[src/rtl/gp_timer_if.sv]
// gp_timer control interface: count enable in, sticky expiry flag out.
// Clock and reset stay as plain module ports.
interface gp_timer_if;
    logic i_start;
    logic o_timeout;

    modport master (
        output i_start,
        input  o_timeout
    );

    modport slave (
        input  i_start,
        output o_timeout
    );
endinterface

[src/rtl/gp_timer.sv]
// gp_timer: one-shot timeout timer counting enabled cycles.
// Sticky expiry flag, cleared only by the async active-low reset.
module gp_timer #(
    parameter int unsigned TIMEOUT = 1500000,
    parameter int          RST_LVL = 0
) (
    input  logic       i_clk,
    input  logic       i_rst,
    gp_timer_if.slave  bus
);

    localparam int CNT_W = $clog2(64'(TIMEOUT) + 64'd1);

    localparam logic [CNT_W-1:0] CNT_LAST = CNT_W'(TIMEOUT - 1);
    localparam logic [CNT_W-1:0] CNT_MAX  = CNT_W'(TIMEOUT);

    // Only an active-low reset is implemented.
    if (RST_LVL != 0) begin : g_bad_rst_lvl
        $error("gp_timer: RST_LVL must be 0");
    end

    logic [CNT_W-1:0] cnt;
    logic [CNT_W-1:0] cnt_nxt;
    logic             to_nxt;

    // Next-state: hold once expired, count while enabled, else hold.
    always_comb begin
        cnt_nxt = cnt;
        to_nxt  = bus.o_timeout;
        unique case (1'b1)
            bus.o_timeout: begin
                cnt_nxt = cnt;
                to_nxt  = 1'b1;
            end
            (!bus.o_timeout && bus.i_start): begin
                cnt_nxt = cnt + 1'b1;
                to_nxt  = (cnt == CNT_LAST);
            end
            (!bus.o_timeout && !bus.i_start): begin
                cnt_nxt = cnt;
                to_nxt  = 1'b0;
            end
            default: begin
                cnt_nxt = cnt;
                to_nxt  = bus.o_timeout;
            end
        endcase
    end

    // Counter and flag registers with asynchronous clear.
    always_ff @(posedge i_clk or negedge i_rst) begin
        if (!i_rst) begin
            cnt           <= '0;
            bus.o_timeout <= 1'b0;
        end else begin
            cnt           <= cnt_nxt;
            bus.o_timeout <= to_nxt;
        end
    end

    a_sticky : assert property (
        @(posedge i_clk) disable iff (!i_rst)
        bus.o_timeout |=> bus.o_timeout
    );

    a_range : assert property (
        @(posedge i_clk) disable iff (!i_rst)
        cnt <= CNT_MAX
    );

    a_flag : assert property (
        @(posedge i_clk) disable iff (!i_rst)
        bus.o_timeout == (cnt == CNT_MAX)
    );

endmodule

[src/flat_wrapper.sv]
// flat-port wrapper written by rule: the top's interface ports become plain ports
module gp_timer_flat 
#(
    parameter int unsigned TIMEOUT = 1500000,
    parameter int          RST_LVL = 0
)
  (i_clk, i_rst, bus_i_start, bus_o_timeout);
  gp_timer_if bus_i ();
  input  logic i_clk;
  input  logic i_rst;
  input wire logic [$bits(bus_i.i_start)-1:0] bus_i_start;
  output wire logic [$bits(bus_i.o_timeout)-1:0] bus_o_timeout;
  assign bus_i.i_start = bus_i_start;
  assign bus_o_timeout = bus_i.o_timeout;
  gp_timer #(.TIMEOUT(TIMEOUT), .RST_LVL(RST_LVL)) u_core (.i_clk(i_clk), .i_rst(i_rst), .bus(bus_i));
endmodule
[config.mk]
export PLATFORM = asap7
export DESIGN_NAME = gp_timer_flat
export DESIGN_NICKNAME = d
export VERILOG_FILES = /design/src/rtl/gp_timer_if.sv /design/src/rtl/gp_timer.sv /design/src/flat_wrapper.sv
export SDC_FILE = /design/constraint.sdc
export NUM_CORES = 1
export LEC_CHECK = 0
export BUFFER_PORTS_ARGS = -buffer_cell BUFx2_ASAP7_75t_R
export CAP_MARGIN = 20
export CORE_ASPECT_RATIO = 0.7
export CORE_MARGIN = 1
export CORE_UTILIZATION = 45
export CORNER = BC
export CTS_BUF_LIST = BUFx16f_ASAP7_75t_R
export DETAILED_ROUTE_END_ITERATION = 10
export PLACE_DENSITY = 0.72
export SLEW_MARGIN = 10
export SYNTH_ARGS = -nofsm -noshare
export SYNTH_HDL_FRONTEND = slang
export SYNTH_SLANG_ARGS = --single-unit
export TNS_END_PERCENT = 30
[constraint.sdc]
# times in ps, capacitances in fF
create_clock -name i_clk -period 280 [get_ports i_clk]
set_clock_uncertainty 10 [all_clocks]
set_input_delay 14 -clock i_clk [delete_from_list [all_inputs] [get_ports i_clk]]
set_output_delay 14 -clock i_clk [all_outputs]
set_load 3 [all_outputs]
[asap7_excerpts/config.mk]
# Some lines of asap7/config.mk
# The design's config.mk overrides what is set with ?=.
export DONT_USE_CELLS          = *x1p*_ASAP7* *xp*_ASAP7*
export DONT_USE_CELLS          += SDF* ICG*
export PLACE_DENSITY ?= 0.60
export MIN_ROUTING_LAYER       ?= M2
export MIN_CLK_ROUTING_LAYER   ?= M4
export MAX_ROUTING_LAYER       ?= M7
[asap7_excerpts/tech.lef]
# Some lines of asap7/lef/asap7_tech_1x_201209.lef
LAYER M1
  TYPE ROUTING ;
  DIRECTION VERTICAL ;
  PITCH 0.036 ;
  WIDTH 0.018 ;
END M1
LAYER M2
  TYPE ROUTING ;
  DIRECTION HORIZONTAL ;
  WIDTH 0.018 ;
  PITCH 0.045 0.036 ;
END M2
LAYER M3
  TYPE ROUTING ;
  DIRECTION VERTICAL ;
  PITCH 0.036 ;
  WIDTH 0.018 ;
END M3
LAYER M4
  TYPE ROUTING ;
  DIRECTION HORIZONTAL ;
  PITCH 0.048 ;
  WIDTH 0.024 ;
END M4
LAYER M5
  TYPE ROUTING ;
  DIRECTION VERTICAL ;
  PITCH 0.048 ;
  WIDTH 0.024 ;
END M5
LAYER M6
  TYPE ROUTING ;
  DIRECTION HORIZONTAL ;
  PITCH 0.064 ;
  WIDTH 0.032 ;
END M6
LAYER M7
  TYPE ROUTING ;
  DIRECTION VERTICAL ;
  PITCH 0.064 ;
  WIDTH 0.032 ;
  TYPE ROUTING ;
  DIRECTION VERTICAL ;
END M7
# Some lines of asap7/lef/asap7sc7p5t_28_R_1x_220121a.lef
SITE asap7sc7p5t
  CLASS CORE ;
  SIZE 0.054 BY 0.270 ;
END asap7sc7p5t
[asap7_excerpts/setRC.tcl]
# Some lines of asap7/setRC.tcl
# Resistance in kohm and capacitance in fF, per um of wire. Final timing uses extracted values instead.
set_layer_rc -layer M2 -resistance 4.62311E-02 -capacitance 1.84542E-01
set_layer_rc -layer M3 -resistance 3.63251E-02 -capacitance 1.53955E-01
set_layer_rc -layer M4 -resistance 2.03083E-02 -capacitance 1.89434E-01
set_layer_rc -layer M5 -resistance 1.93005E-02 -capacitance 1.71593E-01
set_layer_rc -layer M6 -resistance 1.18619E-02 -capacitance 1.76146E-01
set_layer_rc -layer M7 -resistance 1.25311E-02 -capacitance 1.47030E-01
set_wire_rc -signal -resistance 3.23151E-02 -capacitance 1.73323E-01
set_wire_rc -clock -resistance 5.13971E-02 -capacitance 1.44549E-01
[asap7_excerpts/cells.lib]
/* Parts of the Liberty data used for synthesis and timing (excerpt, values as in the source).
   Cells: for some kinds of gate, the type with the most instances after synthesis of run 1. Some
   cells of the worst setup path after layout of run 1 are included. Some of that path's arcs have
   their delay table, in full. Units and nominal conditions, the same in each file, are given once.
   Everything else is left out. */
/* asap7/lib/NLDM/asap7sc7p5t_INVBUF_RVT_FF_nldm_220122.lib.gz */
library (asap7sc7p5t_INVBUF_RVT_FF_nldm_211120) {
  delay_model : table_lookup;
  capacitive_load_unit (1,ff);
  leakage_power_unit : "1pW";
  time_unit : "1ps";
  voltage_unit : "1V";
  input_threshold_pct_fall : 50;
  input_threshold_pct_rise : 50;
  nom_temperature : 0;
  nom_voltage : 0.77;
  output_threshold_pct_fall : 50;
  output_threshold_pct_rise : 50;
  slew_lower_threshold_pct_fall : 10;
  slew_lower_threshold_pct_rise : 10;
  slew_upper_threshold_pct_fall : 90;
  slew_upper_threshold_pct_rise : 90;
  operating_conditions (PVT_0P77V_0C) {
    process : 1;
    temperature : 0;
    voltage : 0.77;
  }
  cell (INVx1_ASAP7_75t_R) {
    area : 0.04374;
    leakage_power () {
      value : 32.6162;
    }
    pin (Y) {
      direction : output;
      function : "!A";
      max_capacitance : 46.08;
    }
    pin (A) {
      direction : input;
      capacitance : 0.683716;
    }
  }
}
/* asap7/lib/NLDM/asap7sc7p5t_OA_RVT_FF_nldm_211120.lib.gz */
library (asap7sc7p5t_OA_RVT_FF_nldm_211120) {
  cell (OAI21x1_ASAP7_75t_R) {
    area : 0.11664;
    leakage_power () {
      value : 91.5746;
    }
    pin (Y) {
      direction : output;
      function : "(!A1 * !A2) + (!B)";
      max_capacitance : 46.08;
    }
    pin (A1) {
      direction : input;
      capacitance : 1.23921;
    }
    pin (A2) {
      direction : input;
      capacitance : 1.07892;
    }
    pin (B) {
      direction : input;
      capacitance : 1.37889;
    }
  }
}
/* asap7/lib/NLDM/asap7sc7p5t_SIMPLE_RVT_FF_nldm_211120.lib.gz */
library (asap7sc7p5t_SIMPLE_RVT_FF_nldm_250407) {
  lu_table_template (delay_template_7x7) {
    variable_1 : input_net_transition;
    variable_2 : total_output_net_capacitance;
  }
  cell (OR2x2_ASAP7_75t_R) {
    area : 0.08748;
    pin (Y) {
      direction : output;
      function : "(A) + (B)";
      max_capacitance : 92.16;
      timing () {
        related_pin : "A";
        timing_sense : positive_unate;
        timing_type : combinational;
        cell_fall (delay_template_7x7) {
          index_1 ("5, 10, 20, 40, 80, 160, 320");
          index_2 ("1.44, 2.88, 5.76, 11.52, 23.04, 46.08, 92.16");
          values ( \
            "16.6202, 19.0773, 23.1727, 30.3887, 44.0183, 70.8838, 124.417", \
            "17.8061, 20.2612, 24.362, 31.584, 45.2245, 72.0898, 125.627", \
            "20.041, 22.4971, 26.5933, 33.8285, 47.4623, 74.31, 127.844", \
            "23.4809, 26.0188, 30.2268, 37.5396, 51.2088, 78.0433, 131.603", \
            "28.4383, 31.1127, 35.4661, 42.9243, 56.6673, 83.543, 137.121", \
            "35.5634, 38.444, 43.0284, 50.6756, 64.5327, 91.4871, 145.055", \
            "45.8059, 49.0244, 54.0396, 62.037, 76.1454, 103.123, 156.634" \
          );
        }
      }
    }
    pin (A) {
      direction : input;
      capacitance : 0.574119;
    }
    pin (B) {
      direction : input;
      capacitance : 0.572042;
    }
  }
  cell (OR4x1_ASAP7_75t_R) {
    area : 0.10206;
    cell_leakage_power : 68.2901;
    leakage_power () {
      value : 68.2901;
    }
    pin (Y) {
      direction : output;
      function : "(A) + (B) + (C) + (D)";
      max_capacitance : 46.08;
    }
    pin (A) {
      direction : input;
      capacitance : 0.65693;
    }
    pin (B) {
      direction : input;
      capacitance : 0.613645;
    }
    pin (C) {
      direction : input;
      capacitance : 0.612334;
    }
    pin (D) {
      direction : input;
      capacitance : 0.630443;
    }
  }
  cell (XOR2x2_ASAP7_75t_R) {
    area : 0.16038;
    cell_leakage_power : 157.72;
    leakage_power () {
      value : 157.72;
    }
    pin (Y) {
      direction : output;
      function : "(A * !B) + (!A * B)";
      max_capacitance : 92.16;
      timing () {
        related_pin : "B";
        timing_sense : non_unate;
        timing_type : combinational;
        cell_rise (delay_template_7x7) {
          index_1 ("5, 10, 20, 40, 80, 160, 320");
          index_2 ("1.44, 2.88, 5.76, 11.52, 23.04, 46.08, 92.16");
          values ( \
            "23.7563, 26.3745, 30.8549, 38.8895, 54.2573, 84.6917, 145.422", \
            "25.3921, 28.0178, 32.4869, 40.5247, 55.8974, 86.3347, 147.082", \
            "28.3523, 30.9757, 35.4471, 43.4804, 58.8523, 89.293, 150.045", \
            "32.7811, 35.3928, 39.8584, 47.8967, 63.2699, 93.7107, 154.458", \
            "39.2371, 41.8523, 46.3264, 54.3679, 69.7531, 100.177, 160.907", \
            "48.7828, 51.403, 55.8866, 63.9474, 79.327, 109.777, 170.522", \
            "63.5591, 66.2051, 70.6985, 78.7952, 94.2042, 124.651, 185.44" \
          );
        }
      }
    }
    pin (A) {
      direction : input;
      capacitance : 0.995826;
    }
    pin (B) {
      direction : input;
      capacitance : 1.08174;
    }
  }
}
/* asap7/lib/NLDM/asap7sc7p5t_SEQ_RVT_FF_nldm_220123.lib */
library (asap7sc7p5t_SEQ_RVT_FF_nldm_220123) {
  lu_table_template (delay_template_7x7) {
    variable_1 : input_net_transition;
    variable_2 : total_output_net_capacitance;
  }
  cell (DFFASRHQNx1_ASAP7_75t_R) {
    area : 0.37908;
    leakage_power () {
      value : 190.671;
    }
    pin (QN) {
      direction : output;
      function : "IQN";
      max_capacitance : 46.08;
      timing () {
        related_pin : "CLK";
        timing_sense : non_unate;
        timing_type : rising_edge;
        cell_fall (delay_template_7x7) {
          index_1 ("5, 10, 20, 40, 80, 160, 320");
          index_2 ("0.72, 1.44, 2.88, 5.76, 11.52, 23.04, 46.08");
          values ( \
            "36.5224, 40.4407, 46.7566, 56.3899, 71.9257, 99.6584, 153.253", \
            "38.0546, 41.9779, 48.2945, 57.9249, 73.4601, 101.169, 154.744", \
            "40.8568, 44.7739, 51.0991, 60.73, 76.2625, 103.966, 157.508", \
            "45.0069, 48.9207, 55.2367, 64.8754, 80.4174, 108.155, 161.747", \
            "50.5199, 54.4289, 60.7485, 70.3828, 85.9414, 113.695, 167.257", \
            "57.7569, 61.6462, 67.9493, 77.5765, 93.1119, 120.851, 174.49", \
            "66.8251, 70.6945, 76.9778, 86.5942, 102.135, 129.85, 183.41" \
          );
        }
      }
    }
    pin (CLK) {
      direction : input;
      capacitance : 0.503152;
    }
    pin (D) {
      direction : input;
      capacitance : 0.623429;
    }
    pin (RESETN) {
      direction : input;
      capacitance : 0.802909;
    }
    pin (SETN) {
      direction : input;
      capacitance : 1.16446;
    }
    ff (IQN,IQNN) {
      clear : "!SETN";
      clocked_on : "CLK";
      next_state : "!D";
      preset : "!RESETN";
    }
  }
}
### Word level (Yosys, flattened, before mapping)

Index checks and enable logic that the tools add are counted.
W data, S select, Z words.

* $add $sub $neg: 1
* equal/unequal tests: 1
* multiplexer cells: 1
* reductions and logical operators: 2

Operators with widths (number)
* $add A21 B1 Y21 const B: 1
* $eq A21 B21 Y1 const B: 1
* $pmux W1 S2: 1
* $logic_and A1 B1 Y1: 1
* $logic_not A1 Y1: 1

* register bits: 22
* output and inout port bits: 1
* word-level logic and storage cells: 7

### Longest topological paths before layout

Gate-level depths: netlist of run 1.

* word-level depth: 3
* depth in mapped cells: 5
* gate-level depth less buffers: 4

### Worst setup path before layout of run 1

Ideal clock, no wire load.

* path kind: reg-to-reg
* start point: register u_core.cnt[4]
* end point: register u_core.cnt[15]
* data arrival time: 180.1 ps
* data required time: 255.3 ps
* setup slack: 75.2 ps
* cell stages (with the launch flop): 5
* path buffers: 0
* period minus slack after synthesis: 204.8 ps
* cell sequence: DFFASRHQNx1 > OR4x1 > OR2x2 > OR5x1 > XOR2x2

* cells in the longest elaborated chain, start to end: 1

Ends and longest elaborated chain
* start, declared: RTL line gp_timer.sv:22 `logic [CNT_W-1:0] cnt;`
* start signal, assigned: RTL line gp_timer.sv:56 `cnt <= cnt_nxt;`
* start signal, assigned: RTL line gp_timer.sv:68 `cnt <= CNT_MAX`
* $add A21 B1 Y21: RTL line gp_timer.sv:36 `cnt_nxt = cnt + 1'b1;`

No other way between the ends.
A chain may end at the register's enable or synchronous reset.

### Final worst setup path of run 1

Same ends and word-level chain as after synthesis.

### The excerpt's cells in the synthesized netlist of run 1

Instances and area
* DFFASRHQNx1: number 22, total area 8.340 sq um
* XOR2x2: number 16, total area 2.566 sq um
* OR4x1: number 11, total area 1.123 sq um
* OR2x2: number 5, total area 0.437 sq um
* INVx1: number 5, total area 0.219 sq um
* OAI21x1: number 4, total area 0.467 sq um
* other types (8): number 23, total area 2.377 sq um
* total: number 86, total area 15.528 sq um

### Cell delays on the worst setup path of the routed design of run 1

With extracted wires. A load is pins plus wire; the timer also models wire resistance, so a delay can differ from the table's value at that load.

* path kind: reg-to-reg
* launch clock arrival: 28.5 ps

Arc by arc
* DFFASRHQNx1: timing arc CLK->QN, edge in and out rise->fall, wire delay to the input 0.0 ps, input transition 8.5 ps, fanout 6, output load 5.37 fF, arc delay 55.9 ps, output arrival 84.5 ps
* OR4x1: timing arc A->Y, edge in and out fall->fall, wire delay to the input 0.4 ps, input transition 40.3 ps, fanout 8, output load 6.31 fF, arc delay 47.2 ps, output arrival 132.0 ps
* OR2x2: timing arc A->Y, edge in and out fall->fall, wire delay to the input 0.4 ps, input transition 38.9 ps, fanout 6, output load 4.40 fF, arc delay 27.9 ps, output arrival 160.4 ps
* OR5x1: timing arc E->Y, edge in and out fall->fall, wire delay to the input 0.2 ps, input transition 16.5 ps, fanout 1, output load 1.23 fF, arc delay 35.5 ps, output arrival 196.1 ps
* XOR2x2: timing arc B->Y, edge in and out fall->rise, wire delay to the input 0.1 ps, input transition 14.5 ps, fanout 1, output load 0.69 fF, arc delay 25.3 ps, output arrival 221.6 ps

* data arrival time: 221.6 ps
* data required time: 285.3 ps
* setup slack: 63.7 ps

==> results of run 1 <==
-- per-layer routing --
metal	global-route usage, %	up-vias	wire, um
M1	-	340	-
M6	0	0	0
M7	0	-	0
M2	12.26	504	98
M3	8.828	37	108
M5	1.513	0	4
M4	2.109	7	15
-- critical path, cell delays in order, from the launching register on --
cell and delay [ps]:
DFFASRHQNx1 56, OR4x1 47, OR2x2 28, OR5x1 35, XOR2x2 25
-- kinds of logic after synthesis --
family	after synthesis
AND/OR/NAND/NOR	35
flip-flops	22
XOR/XNOR	18
buffers and inverters	6
AO/OA/AOI/OAI	4
other	1
-- final cells by class --
type / count / area share, %
Timing Repair Buffer: 6 / 2.333
Sequential cell: 22 / 44.48
Inverter: 5 / 1.166
Clock buffer: 3 / 5.132
Tap cell: 34 / 5.288
Tie cell: 22 / 5.132
Multi-Input combinational cell: 57 / 36.16
Clock inverter: 1 / 0.3110
-- sequential cells by signal, indices dropped and copies added (netlist names) --
register              cells
u_core.bus.o_timeout      1
u_core.cnt               21
-- placed cells by master, fill, tap and decap left out, types with 2 or more instances in the layout --
cell type    Yosys  final
DFFASRHQNx1     22     22
TIEHIx1          1     22
XOR2x2          16     16
OR4x1           11     11
OR5x1            6      6
OR3x1            6      6
BUFx2            0      6
INVx1            5      5
OR2x2            5      5
OAI21x1          4      4
NAND2x1          3      3
AND2x2           3      3
BUFx16f          0      3
XNOR2x2          2      2
-- report_power, final --
| group | switching (mW) | internal, mW | leakage, nW |
|---|---|---|---|
| logic | 0.00569 | 0.00144 | 7.21 |
| registers | 0 | 0.0986 | 2.81 |
| clock network | 0.0457 | 0.0990 | 1.01 |
-- worst max path at each step --
| stage | cells past startpoint | start | end | slack (ps) |
|---|---|---|---|---|
| finish | 4 | u_core.cnt[4] | u_core.cnt[15] | 64 |
| global route | 4 | u_core.cnt[4] | u_core.cnt[15] | 58 |
| CTS | 4 | u_core.cnt[4] | u_core.cnt[15] | 63 |
| detailed placement | 4 | u_core.cnt[4] | u_core.cnt[15] | 65 |
| global placement | 4 | u_core.cnt[4] | u_core.cnt[15] | 71 |
| floorplan | 4 | u_core.cnt[4] | u_core.cnt[15] | 75 |
-- through the flow --
step           cell area (sq um)  setup slack (ps)  power [mW]  hold slack [ps]
5_1_grt                    18.75             58.17      0.2560            9.280
6_report                   18.75             63.66      0.2504            6.825
3_5_place_dp               17.51             64.54      0.1065            15.65
2_1_floorplan              16.45             75.25      0.1035           -12.90
4_1_cts                    18.75             63.28      0.2515            7.886
3_3_place_gp               17.51             70.57      0.1064            15.16
==> metrics.cfg, run 1 <==
[outcome]
status = finished, final reports clean

[power_and_ir_drop]
peakVddDrop_mv = 5.504
p_per_area_nw_per_um2 = 13350
leakagePower_nw = 11.03

[worst_setup_path]
reg2reg_depth = 4
ff2ff_setup_slack_ps = 64
worstPathArrival_ps = 222
end_kind = flip-flop
critPathRequiredTime_ps = 285
path_max_fanout = 8
start_kind = flip-flop
path_class = reg -> reg
reg2reg_from = u_core.cnt[4]
r2r-end = u_core.cnt[15]

[cells_and_area]
n_fill_cell = 151
drive_gt1_share_pct = 31.90
final_cells = 150
syn2layout_area_growth_pct = 20.75
final_core_util_pct = 58.64
fin_nets = 120
multi_input_area_sq_um = 6.780
n_antenna_cell = 0
ff_latch_area_sq_um = 8.340

[cts]
path_clk_slew_ps = 9
hold_buffers = 3
cts_resized = 0
cts_max_level = 1
worstSkewPairLatency_ps = 29
clock_path_buffers = 2
cts_buffers = 3
cts_root_buf = BUFx16f
clock-sinks = 22
postCtsSetupRepairBufs = 0
cts_tree = built

[placement]
hpwlAfterDp_um = 161.5
io_buffers = 3
post-place-cells = 143
routabilityCongestion = 0.5340

[logic_synthesis]
synth_simple_gate_area_share_pct = 22.07
synth_xor_area_share_pct = 18.59
synth_ff_type = DFFASRHQNx1
synth-seq-cells = 22
synth_compound_area_share_pct = 3.005
postSynth.asyncResetShare_pct = 100.0
synth_cell_types = 14
yosys-top-cells-area = DFFASRHQNx1, XOR2x2, OR4x1
yosysMostFrequentCell = DFFASRHQNx1
synth_top_area_share_pct = 53.71
synth_adder_area_share_pct = 0
synthCells = 86
synth_common_cells = DFFASRHQNx1, XOR2x2, OR4x1, OR3x1, OR5x1
syn-mean-instance-area_sq_um = 0.1806
syn_area_sq_um = 15.53
synth_top_area_cell = DFFASRHQNx1
seq_area_frac_synth_pct = 53.71
synth_comb_area_leader = simple AND/OR/NAND/NOR gates
ys_warn_count = 1

[grt]
grt_pass1_vias = 831
grt_max_degree = 23
grt_pass1_wl_um = 389
grt_usage_pct = 4.987
globalRoute.totalOverflow = 0

[timing]
fmax_mhz = 4622
final_max_slew_viol_count = 0
max-slew-margin-rel_pct = 77.58
finalCritPeriodShare_pct = 77.26
tightest_slew_ps = 71.75
setup_tns_ps = 0
hold_viol_final = 0
rsz0062_at_grt = no
report.final.setup_viol = 0
period_needed_ps = 216.3

[floorplan]
start_util_pct = 48.56
num_io_pins = 4
dieArea_sq_um = 62.36
rows = 17
core-area_sq_um = 31.97
dieHeight_um = 6.914
die_w_um = 9.020

[detailed_routing]
vias_per_cell = 5.920
ant_nets = 0
wl_per_cell_um = 1.513
drt-initial-drc-count = 14
route.detailed.drc = 0
dr.pass1.iters = 2
vias = 888
wl_um = 227

[flow_run]
cap_viol_max_count = 0

[hold_path]
worst_hold_path_type = in -> async

(Power assumes the default switching activity.)
==> run 2, diff against run 1 <==
Settings changed: ABC_AREA set to 1.
Clock period 280 ps to 206 ps, I/O delays scaled along.
==> metrics.cfg, run 2 <==
[timing]
hold_slack_ps = 2.803  ; -4.022 ps
finalCritPeriodShare_pct = 93.40  ; +16 points
setup_tns_ps = 0  ; unchanged
final_max_slew_viol_count = 0  ; unchanged
period_needed_ps = 192.4  ; -23.94 ps
hold_viol_final = 0  ; unchanged
report.final.setup_viol = 0  ; unchanged
rsz0062_at_grt = no
worst_slack_ps = 13.60  ; -50.06 ps
max-slew-margin-rel_pct = 76.70  ; -0.88 points
fmax_mhz = 5198  ; +12%
tightest_slew_ps = 74.55  ; +2.804 ps

[logic_synthesis]
synth_top_area_cell = DFFASRHQNx1
syn-mean-instance-area_sq_um = 0.1535  ; -15%
synth_top_area_share_pct = 41.15  ; -13 points
synth-seq-cells = 22  ; unchanged
yosysMostFrequentCell = INVx1
seq_area_frac_synth_pct = 41.15  ; -13 points
synth_common_cells = INVx1, DFFASRHQNx1, NOR2x1, NAND3x1
ys_warn_count = 1  ; unchanged
synth_ff_type = DFFASRHQNx1
synth_cell_types = 27  ; +13
syn_area_sq_um = 20.27  ; +31%
synthCells = 132  ; +53%
postSynth.asyncResetShare_pct = 100.0  ; unchanged
yosys-top-cells-area = DFFASRHQNx1, NAND3x1, NOR2x1

[cells_and_area]
layout_common_cells = INVx1, DFFASRHQNx1, TIEHIx1, NOR2x1, NAND3x1
syn2layout_area_growth_pct = 18.13
layout_commonest_cell = INVx1
final_core_util_pct = 55.47  ; -3.2 points
fin_nets = 169  ; +41%
drive_gt1_share_pct = 26.06  ; -5.8 points
final_cells = 205  ; +37%
largest_reg_flops = 21  ; unchanged
largestRegisters = u_core.cnt (21), u_core.bus.o_timeout (1)
n_antenna_cell = 0  ; unchanged
top_register = u_core.cnt
stdcell_area_sq_um = 23.94  ; +28%

[cts]
cts_resized = 0  ; unchanged
cts_tree = built
clock_path_buffers = 2  ; unchanged
path_clk_slew_ps = 9  ; about the same
hold_buffers = 2  ; -1
worstSkewPairLatency_ps = 30  ; about the same
postCtsSetupRepairBufs = 0  ; unchanged
cts_max_level = 1  ; unchanged
cts_root_buf = BUFx16f
cts_buffers = 3  ; unchanged
clock-sinks = 22  ; unchanged

[placement]
io_buffers = 3  ; unchanged
routabilityCongestion = 0.5370  ; +0.56%
placed_area_sq_um = 22.77  ; +30%
dp_slack_ps = 17.46  ; -47.08 ps
post-place-cells = 199  ; +39%
hpwlAfterDp_um = 241.9  ; +50%

[floorplan]
rows = 20  ; +3
core-area_sq_um = 43.16  ; +35%
num_io_pins = 4  ; unchanged
dieArea_sq_um = 76.31  ; +22%
dieHeight_um = 7.615  ; +10%
die_w_um = 10.02  ; +11%
start_util_pct = 46.96  ; -1.6 points

[detailed_routing]
vias_per_cell = 5.795  ; -2.1%
wl_per_cell_um = 1.512  ; about the same
route.detailed.drc = 0  ; unchanged
ant_nets = 0  ; unchanged
drt-initial-drc-count = 14  ; unchanged
wl_um = 310  ; +37%
vias = 1188  ; +34%
dr.pass1.iters = 3  ; +1

[outcome]
status = finished, final reports clean

[worst_setup_path]
cp_num_buf_inv = 0  ; unchanged
ff2ff_setup_slack_ps = 14  ; -50 ps
path_class = reg -> reg
reg2reg_depth = 5  ; +1
reg2reg_from = u_core.cnt[2]
cp_slowest_stage_delay_ps = 53  ; -3 ps
path_max_fanout = 9  ; +1
cp_cell_sequence = NOR2x2 > NAND3x2 > NOR2x2 > NAND2x1 > XOR2x1
start_kind = flip-flop
critPathRequiredTime_ps = 211  ; -74 ps
cp_common_cell = NOR2x2
worstPathArrival_ps = 198  ; -24 ps
crit_family = simple AND/OR/NAND/NOR gates
slowest_stage = DFFASRHQNx1
r2r-end = u_core.cnt[10]
end_kind = flip-flop

[flow_run]
cap_viol_max_count = 0  ; unchanged

[grt]
globalRoute.totalOverflow = 0  ; unchanged
grt_pass1_vias = 1127  ; +36%
grt_max_degree = 23  ; unchanged
grt_pass1_wl_um = 524  ; +35%
grt_usage_pct = 5.490  ; +0.50 points

[hold_path]
worst_hold_path_type = in -> async

[power_and_ir_drop]
finalPower_mw = 0.5828  ; +130%
peakVddDrop_mv = 9.945  ; +81%
p_per_area_nw_per_um2 = 24350  ; +82%
leakagePower_nw = 11.94  ; +8.3%

run 2: cell types whose count changed in the layout (fill, tap and decap cells not counted), sizes merged, moves of 6 or more:
| cell | delta |
|---|---|
| INV | +19 |
| NAND2 | +6 |
| NAND3 | +11 |
| NOR2 | +19 |
| NOR3 | +6 |
| OR4 | -12 |
| OR5 | -6 |
| XOR2 | -7 |
run 2: area by class of cell:
| type | count | area (sq um) |
|---|---|---|
| Clock buffer | 3 | 0.9623 |
| Clock inverter | 1 | 0.05832 |
| Fill cell | 222 | 19.22 |
| Inverter | 24 | 1.064 |
| Multi-Input combinational cell | 84 | 10.67 |
| Sequential cell | 22 | 8.340 |
| Tap cell | 40 | 1.166 |
| Tie cell | 22 | 0.9623 |
| Timing Repair Buffer | 9 | 0.7144 |
run 2: worst reg2reg max path: cells and delay by family (launching register included):
family | cells | stage delay, ps
simple gates | 4 | 98
flops | 1 | 53
xor+xnor | 1 | 18
run 2: per-layer routing:
metal	routed length [um]	global-route usage [%]	vias to the layer above
M7	0	0	-
M1	-	-	448
M4	22	1.924	8
M3	151	10.74	46
M6	0	0	0
M2	130	12.96	686
M5	5	1.243	0
run 2: how the worst max path moves through the flow:
stage	from	end	slack (ps)	cells after the start
6_report	u_core.cnt[2]	u_core.cnt[10]	14	5
5_1_grt	u_core.cnt[2]	u_core.cnt[10]	8	5
4_1_cts	u_core.cnt[2]	u_core.cnt[10]	17	5
3_5_place_dp	u_core.cnt[2]	u_core.cnt[10]	17	5
3_3_place_gp	u_core.cnt[2]	u_core.cnt[19]	23	5
2_1_floorplan	u_core.cnt[2]	u_core.cnt[9]	29	5
run 2: power breakdown:
part / leakage, nW / internal, mW / switching [mW]
sequential: 2.47 / 0.176 / 0.0375
combinational: 8.47 / 0.0801 / 0.0917
clock: 1.01 / 0.135 / 0.0635
run 2: cells by family (layout without fill, tap and decap cells):
group | Yosys count | after routing | share of synthesized area [%]
DFF | 22 | 22 | 41.15
and+or+nand+nor | 62 | 62 | 36.91
other | 1 | 22 | 0.2158
AOI/OAI and AO/OA | 11 | 11 | 6.763
buffers and inverters | 25 | 37 | 5.971
xor gates and xnor gates | 11 | 11 | 8.993
==> run 3, diff against run 2 <==
Settings changed: CORE_MARGIN 1 to 1.2, RECOVER_POWER set to 100.
==> metrics.cfg, run 3 (synthesis results as in run 2) <==
[outcome]
status = finished, final reports clean

[worst_setup_path]
worstPathArrival_ps = 199  ; about the same
end_kind = flip-flop
reg2reg_from = u_core.cnt[2]
critPathRequiredTime_ps = 211  ; about the same
reg2reg_depth = 5  ; unchanged
start_kind = flip-flop
ff2ff_setup_slack_ps = 12  ; -2 ps
r2r-end = u_core.cnt[19]
path_max_fanout = 9  ; unchanged
path_class = reg -> reg

[power_and_ir_drop]
combPwrFrac_pct = 29.5  ; about the same
finalPower_mw = 0.5681  ; -2.5%
peakVddDrop_mv = 8.836  ; -11%
sequentialPowerShare_pct = 36.8  ; +0.3 points
p_int_mw = 0.3852  ; -1.3%
sw_frac_of_total_pct = 32.19  ; -0.86 points
p_sw_mw = 0.1829  ; -5.1%
p_clk_share_pct = 33.6  ; -0.4 points
p_per_area_nw_per_um2 = 24100  ; -1.0%
leakagePower_nw = 11.50  ; -3.7%

[flow_run]
cap_viol_max_count = 0  ; unchanged

[floorplan]
rows = 20  ; unchanged
dieArea_sq_um = 83.52  ; +9.5%
num_io_pins = 4  ; unchanged
dieHeight_um = 8.015  ; +5.3%
start_util_pct = 47.28  ; +0.32 points
die_w_um = 10.42  ; +4.0%
core-area_sq_um = 42.87  ; -0.68%

[cells_and_area]
n_fill_cell = 221  ; -0.45%
syn2layout_area_growth_pct = 16.33
layout_commonest_cell = INVx1
top_register = u_core.cnt
layout_common_cells = INVx1, DFFASRHQNx1, TIEHIx1, NOR2x1, NAND3x1
final_cells = 203  ; -0.98%
multi_input_area_sq_um = 10.47  ; -1.9%
n_antenna_cell = 0  ; unchanged
ff_latch_area_sq_um = 8.340  ; unchanged
drive_gt1_share_pct = 23.93  ; -2.1 points
largestRegisters = u_core.cnt (21), u_core.bus.o_timeout (1)
final_core_util_pct = 55.00  ; -0.47 points
fin_nets = 168  ; -0.59%
largest_reg_flops = 21  ; unchanged

[grt]
grt_pass1_vias = 1178  ; +4.5%
grt_usage_pct = 4.933  ; -0.56 points
grt_pass1_wl_um = 547  ; +4.4%
grt_max_degree = 23  ; unchanged
globalRoute.totalOverflow = 0  ; unchanged

[detailed_routing]
drt-initial-drc-count = 15  ; +1
route.detailed.drc = 0  ; unchanged
vias_per_cell = 5.645  ; -2.6%
wl_um = 306  ; -1.3%
dr.pass1.iters = 2  ; -1
wl_per_cell_um = 1.507  ; -0.32%
ant_nets = 0  ; unchanged
vias = 1146  ; -3.5%

[cts]
cts_root_buf = BUFx16f
worstSkewPairLatency_ps = 29  ; about the same
path_clk_slew_ps = 9  ; about the same
cts_resized = 0  ; unchanged
cts_buffers = 3  ; unchanged
cts_tree = built
clock_path_buffers = 2  ; unchanged
cts_max_level = 1  ; unchanged
clock-sinks = 22  ; unchanged

[timing]
max-slew-margin-rel_pct = 76.99  ; +0.29 points
rsz0062_at_grt = no
finalCritPeriodShare_pct = 94.21  ; +0.81 points
hold_viol_final = 0  ; unchanged
tightest_slew_ps = 73.63  ; -0.9214 ps
hold_slack_ps = 5.721  ; +2.917 ps
fmax_mhz = 5153  ; -0.86%
setup_tns_ps = 0  ; unchanged
report.final.setup_viol = 0  ; unchanged
final_max_slew_viol_count = 0  ; unchanged
period_needed_ps = 194.1  ; +1.668 ps

[placement]
io_buffers = 3  ; unchanged
post-place-cells = 198  ; -0.50%
routabilityCongestion = 0.5650  ; +5.2%
hpwlAfterDp_um = 241.8  ; about the same

[hold_path]
worst_hold_path_type = in -> async

-- run 3: cell count changes in the layout (fill, tap and decap cells not counted), sizes merged --
| cell | before | now |
|---|---|---|
| BUF | 12 | 11 |
| INV | 25 | 24 |
-- run 3: stage by stage --
stage	setup slack (ps)	cell area, sq um
global route	5.363	23.58
floorplan	28.90	21.18
finish	11.93	23.58
detailed placement	18.99	22.69
CTS	17.86	23.79
global placement	23.40	22.69
-- run 3: how the worst max path moves through the flow --
stage,end,cells after the start,startpoint,slack (ps)
after floorplan,u_core.cnt[9],5,u_core.cnt[2],29
after global placement,u_core.cnt[15],5,u_core.cnt[2],23
after detailed placement,u_core.cnt[10],5,u_core.cnt[2],19
after CTS,u_core.cnt[10],5,u_core.cnt[2],18
after global routing,u_core.cnt[19],5,u_core.cnt[2],5
final,u_core.cnt[19],5,u_core.cnt[2],12
-- run 3: what timing repair did --
action,CTS,global route
setup buffers,0,0
endpoints found under the setup margin,0,0
hold buffers,2,0
endpoints found under the hold margin,22,0
-- run 3: worst max-delay path, stage by stage, from the launching register on --
cell         delay [ps]
DFFASRHQNx1          50
NOR2x1               25
NAND3x2              37
NOR2x2               21
NAND3x1              16
XOR2x1               17
-- run 3: per-layer routing --
layer	GRT usage [%]	up-vias	wire (um)
M7	0	-	0
M6	0	0	0
M5	0.8433	0	4
M4	1.713	5	17
M3	9.639	37	153
M2	11.81	658	131
M1	-	446	-
-- run 3: power groups by stage --
stage | Clock (mW) | Combinational [mW] | Sequential, mW
CTS | 0.193 | 0.172 | 0.213
finish | 0.191 | 0.168 | 0.209
global placement | 0 | 0.167 | 0.215
floorplan | 0 | 0.152 | 0.215
detailed placement | 0 | 0.170 | 0.215
global route | 0.197 | 0.175 | 0.212
-- run 3: cell type report --
cell class / count / share of cell area [%]
clock buffers: 3 / 4.082
inverters: 24 / 4.515
multi-input cells: 84 / 44.40
flip-flops and latches: 22 / 35.37
well taps: 40 / 4.947
tie cells: 22 / 4.082
repair buffers: 8 / 2.597
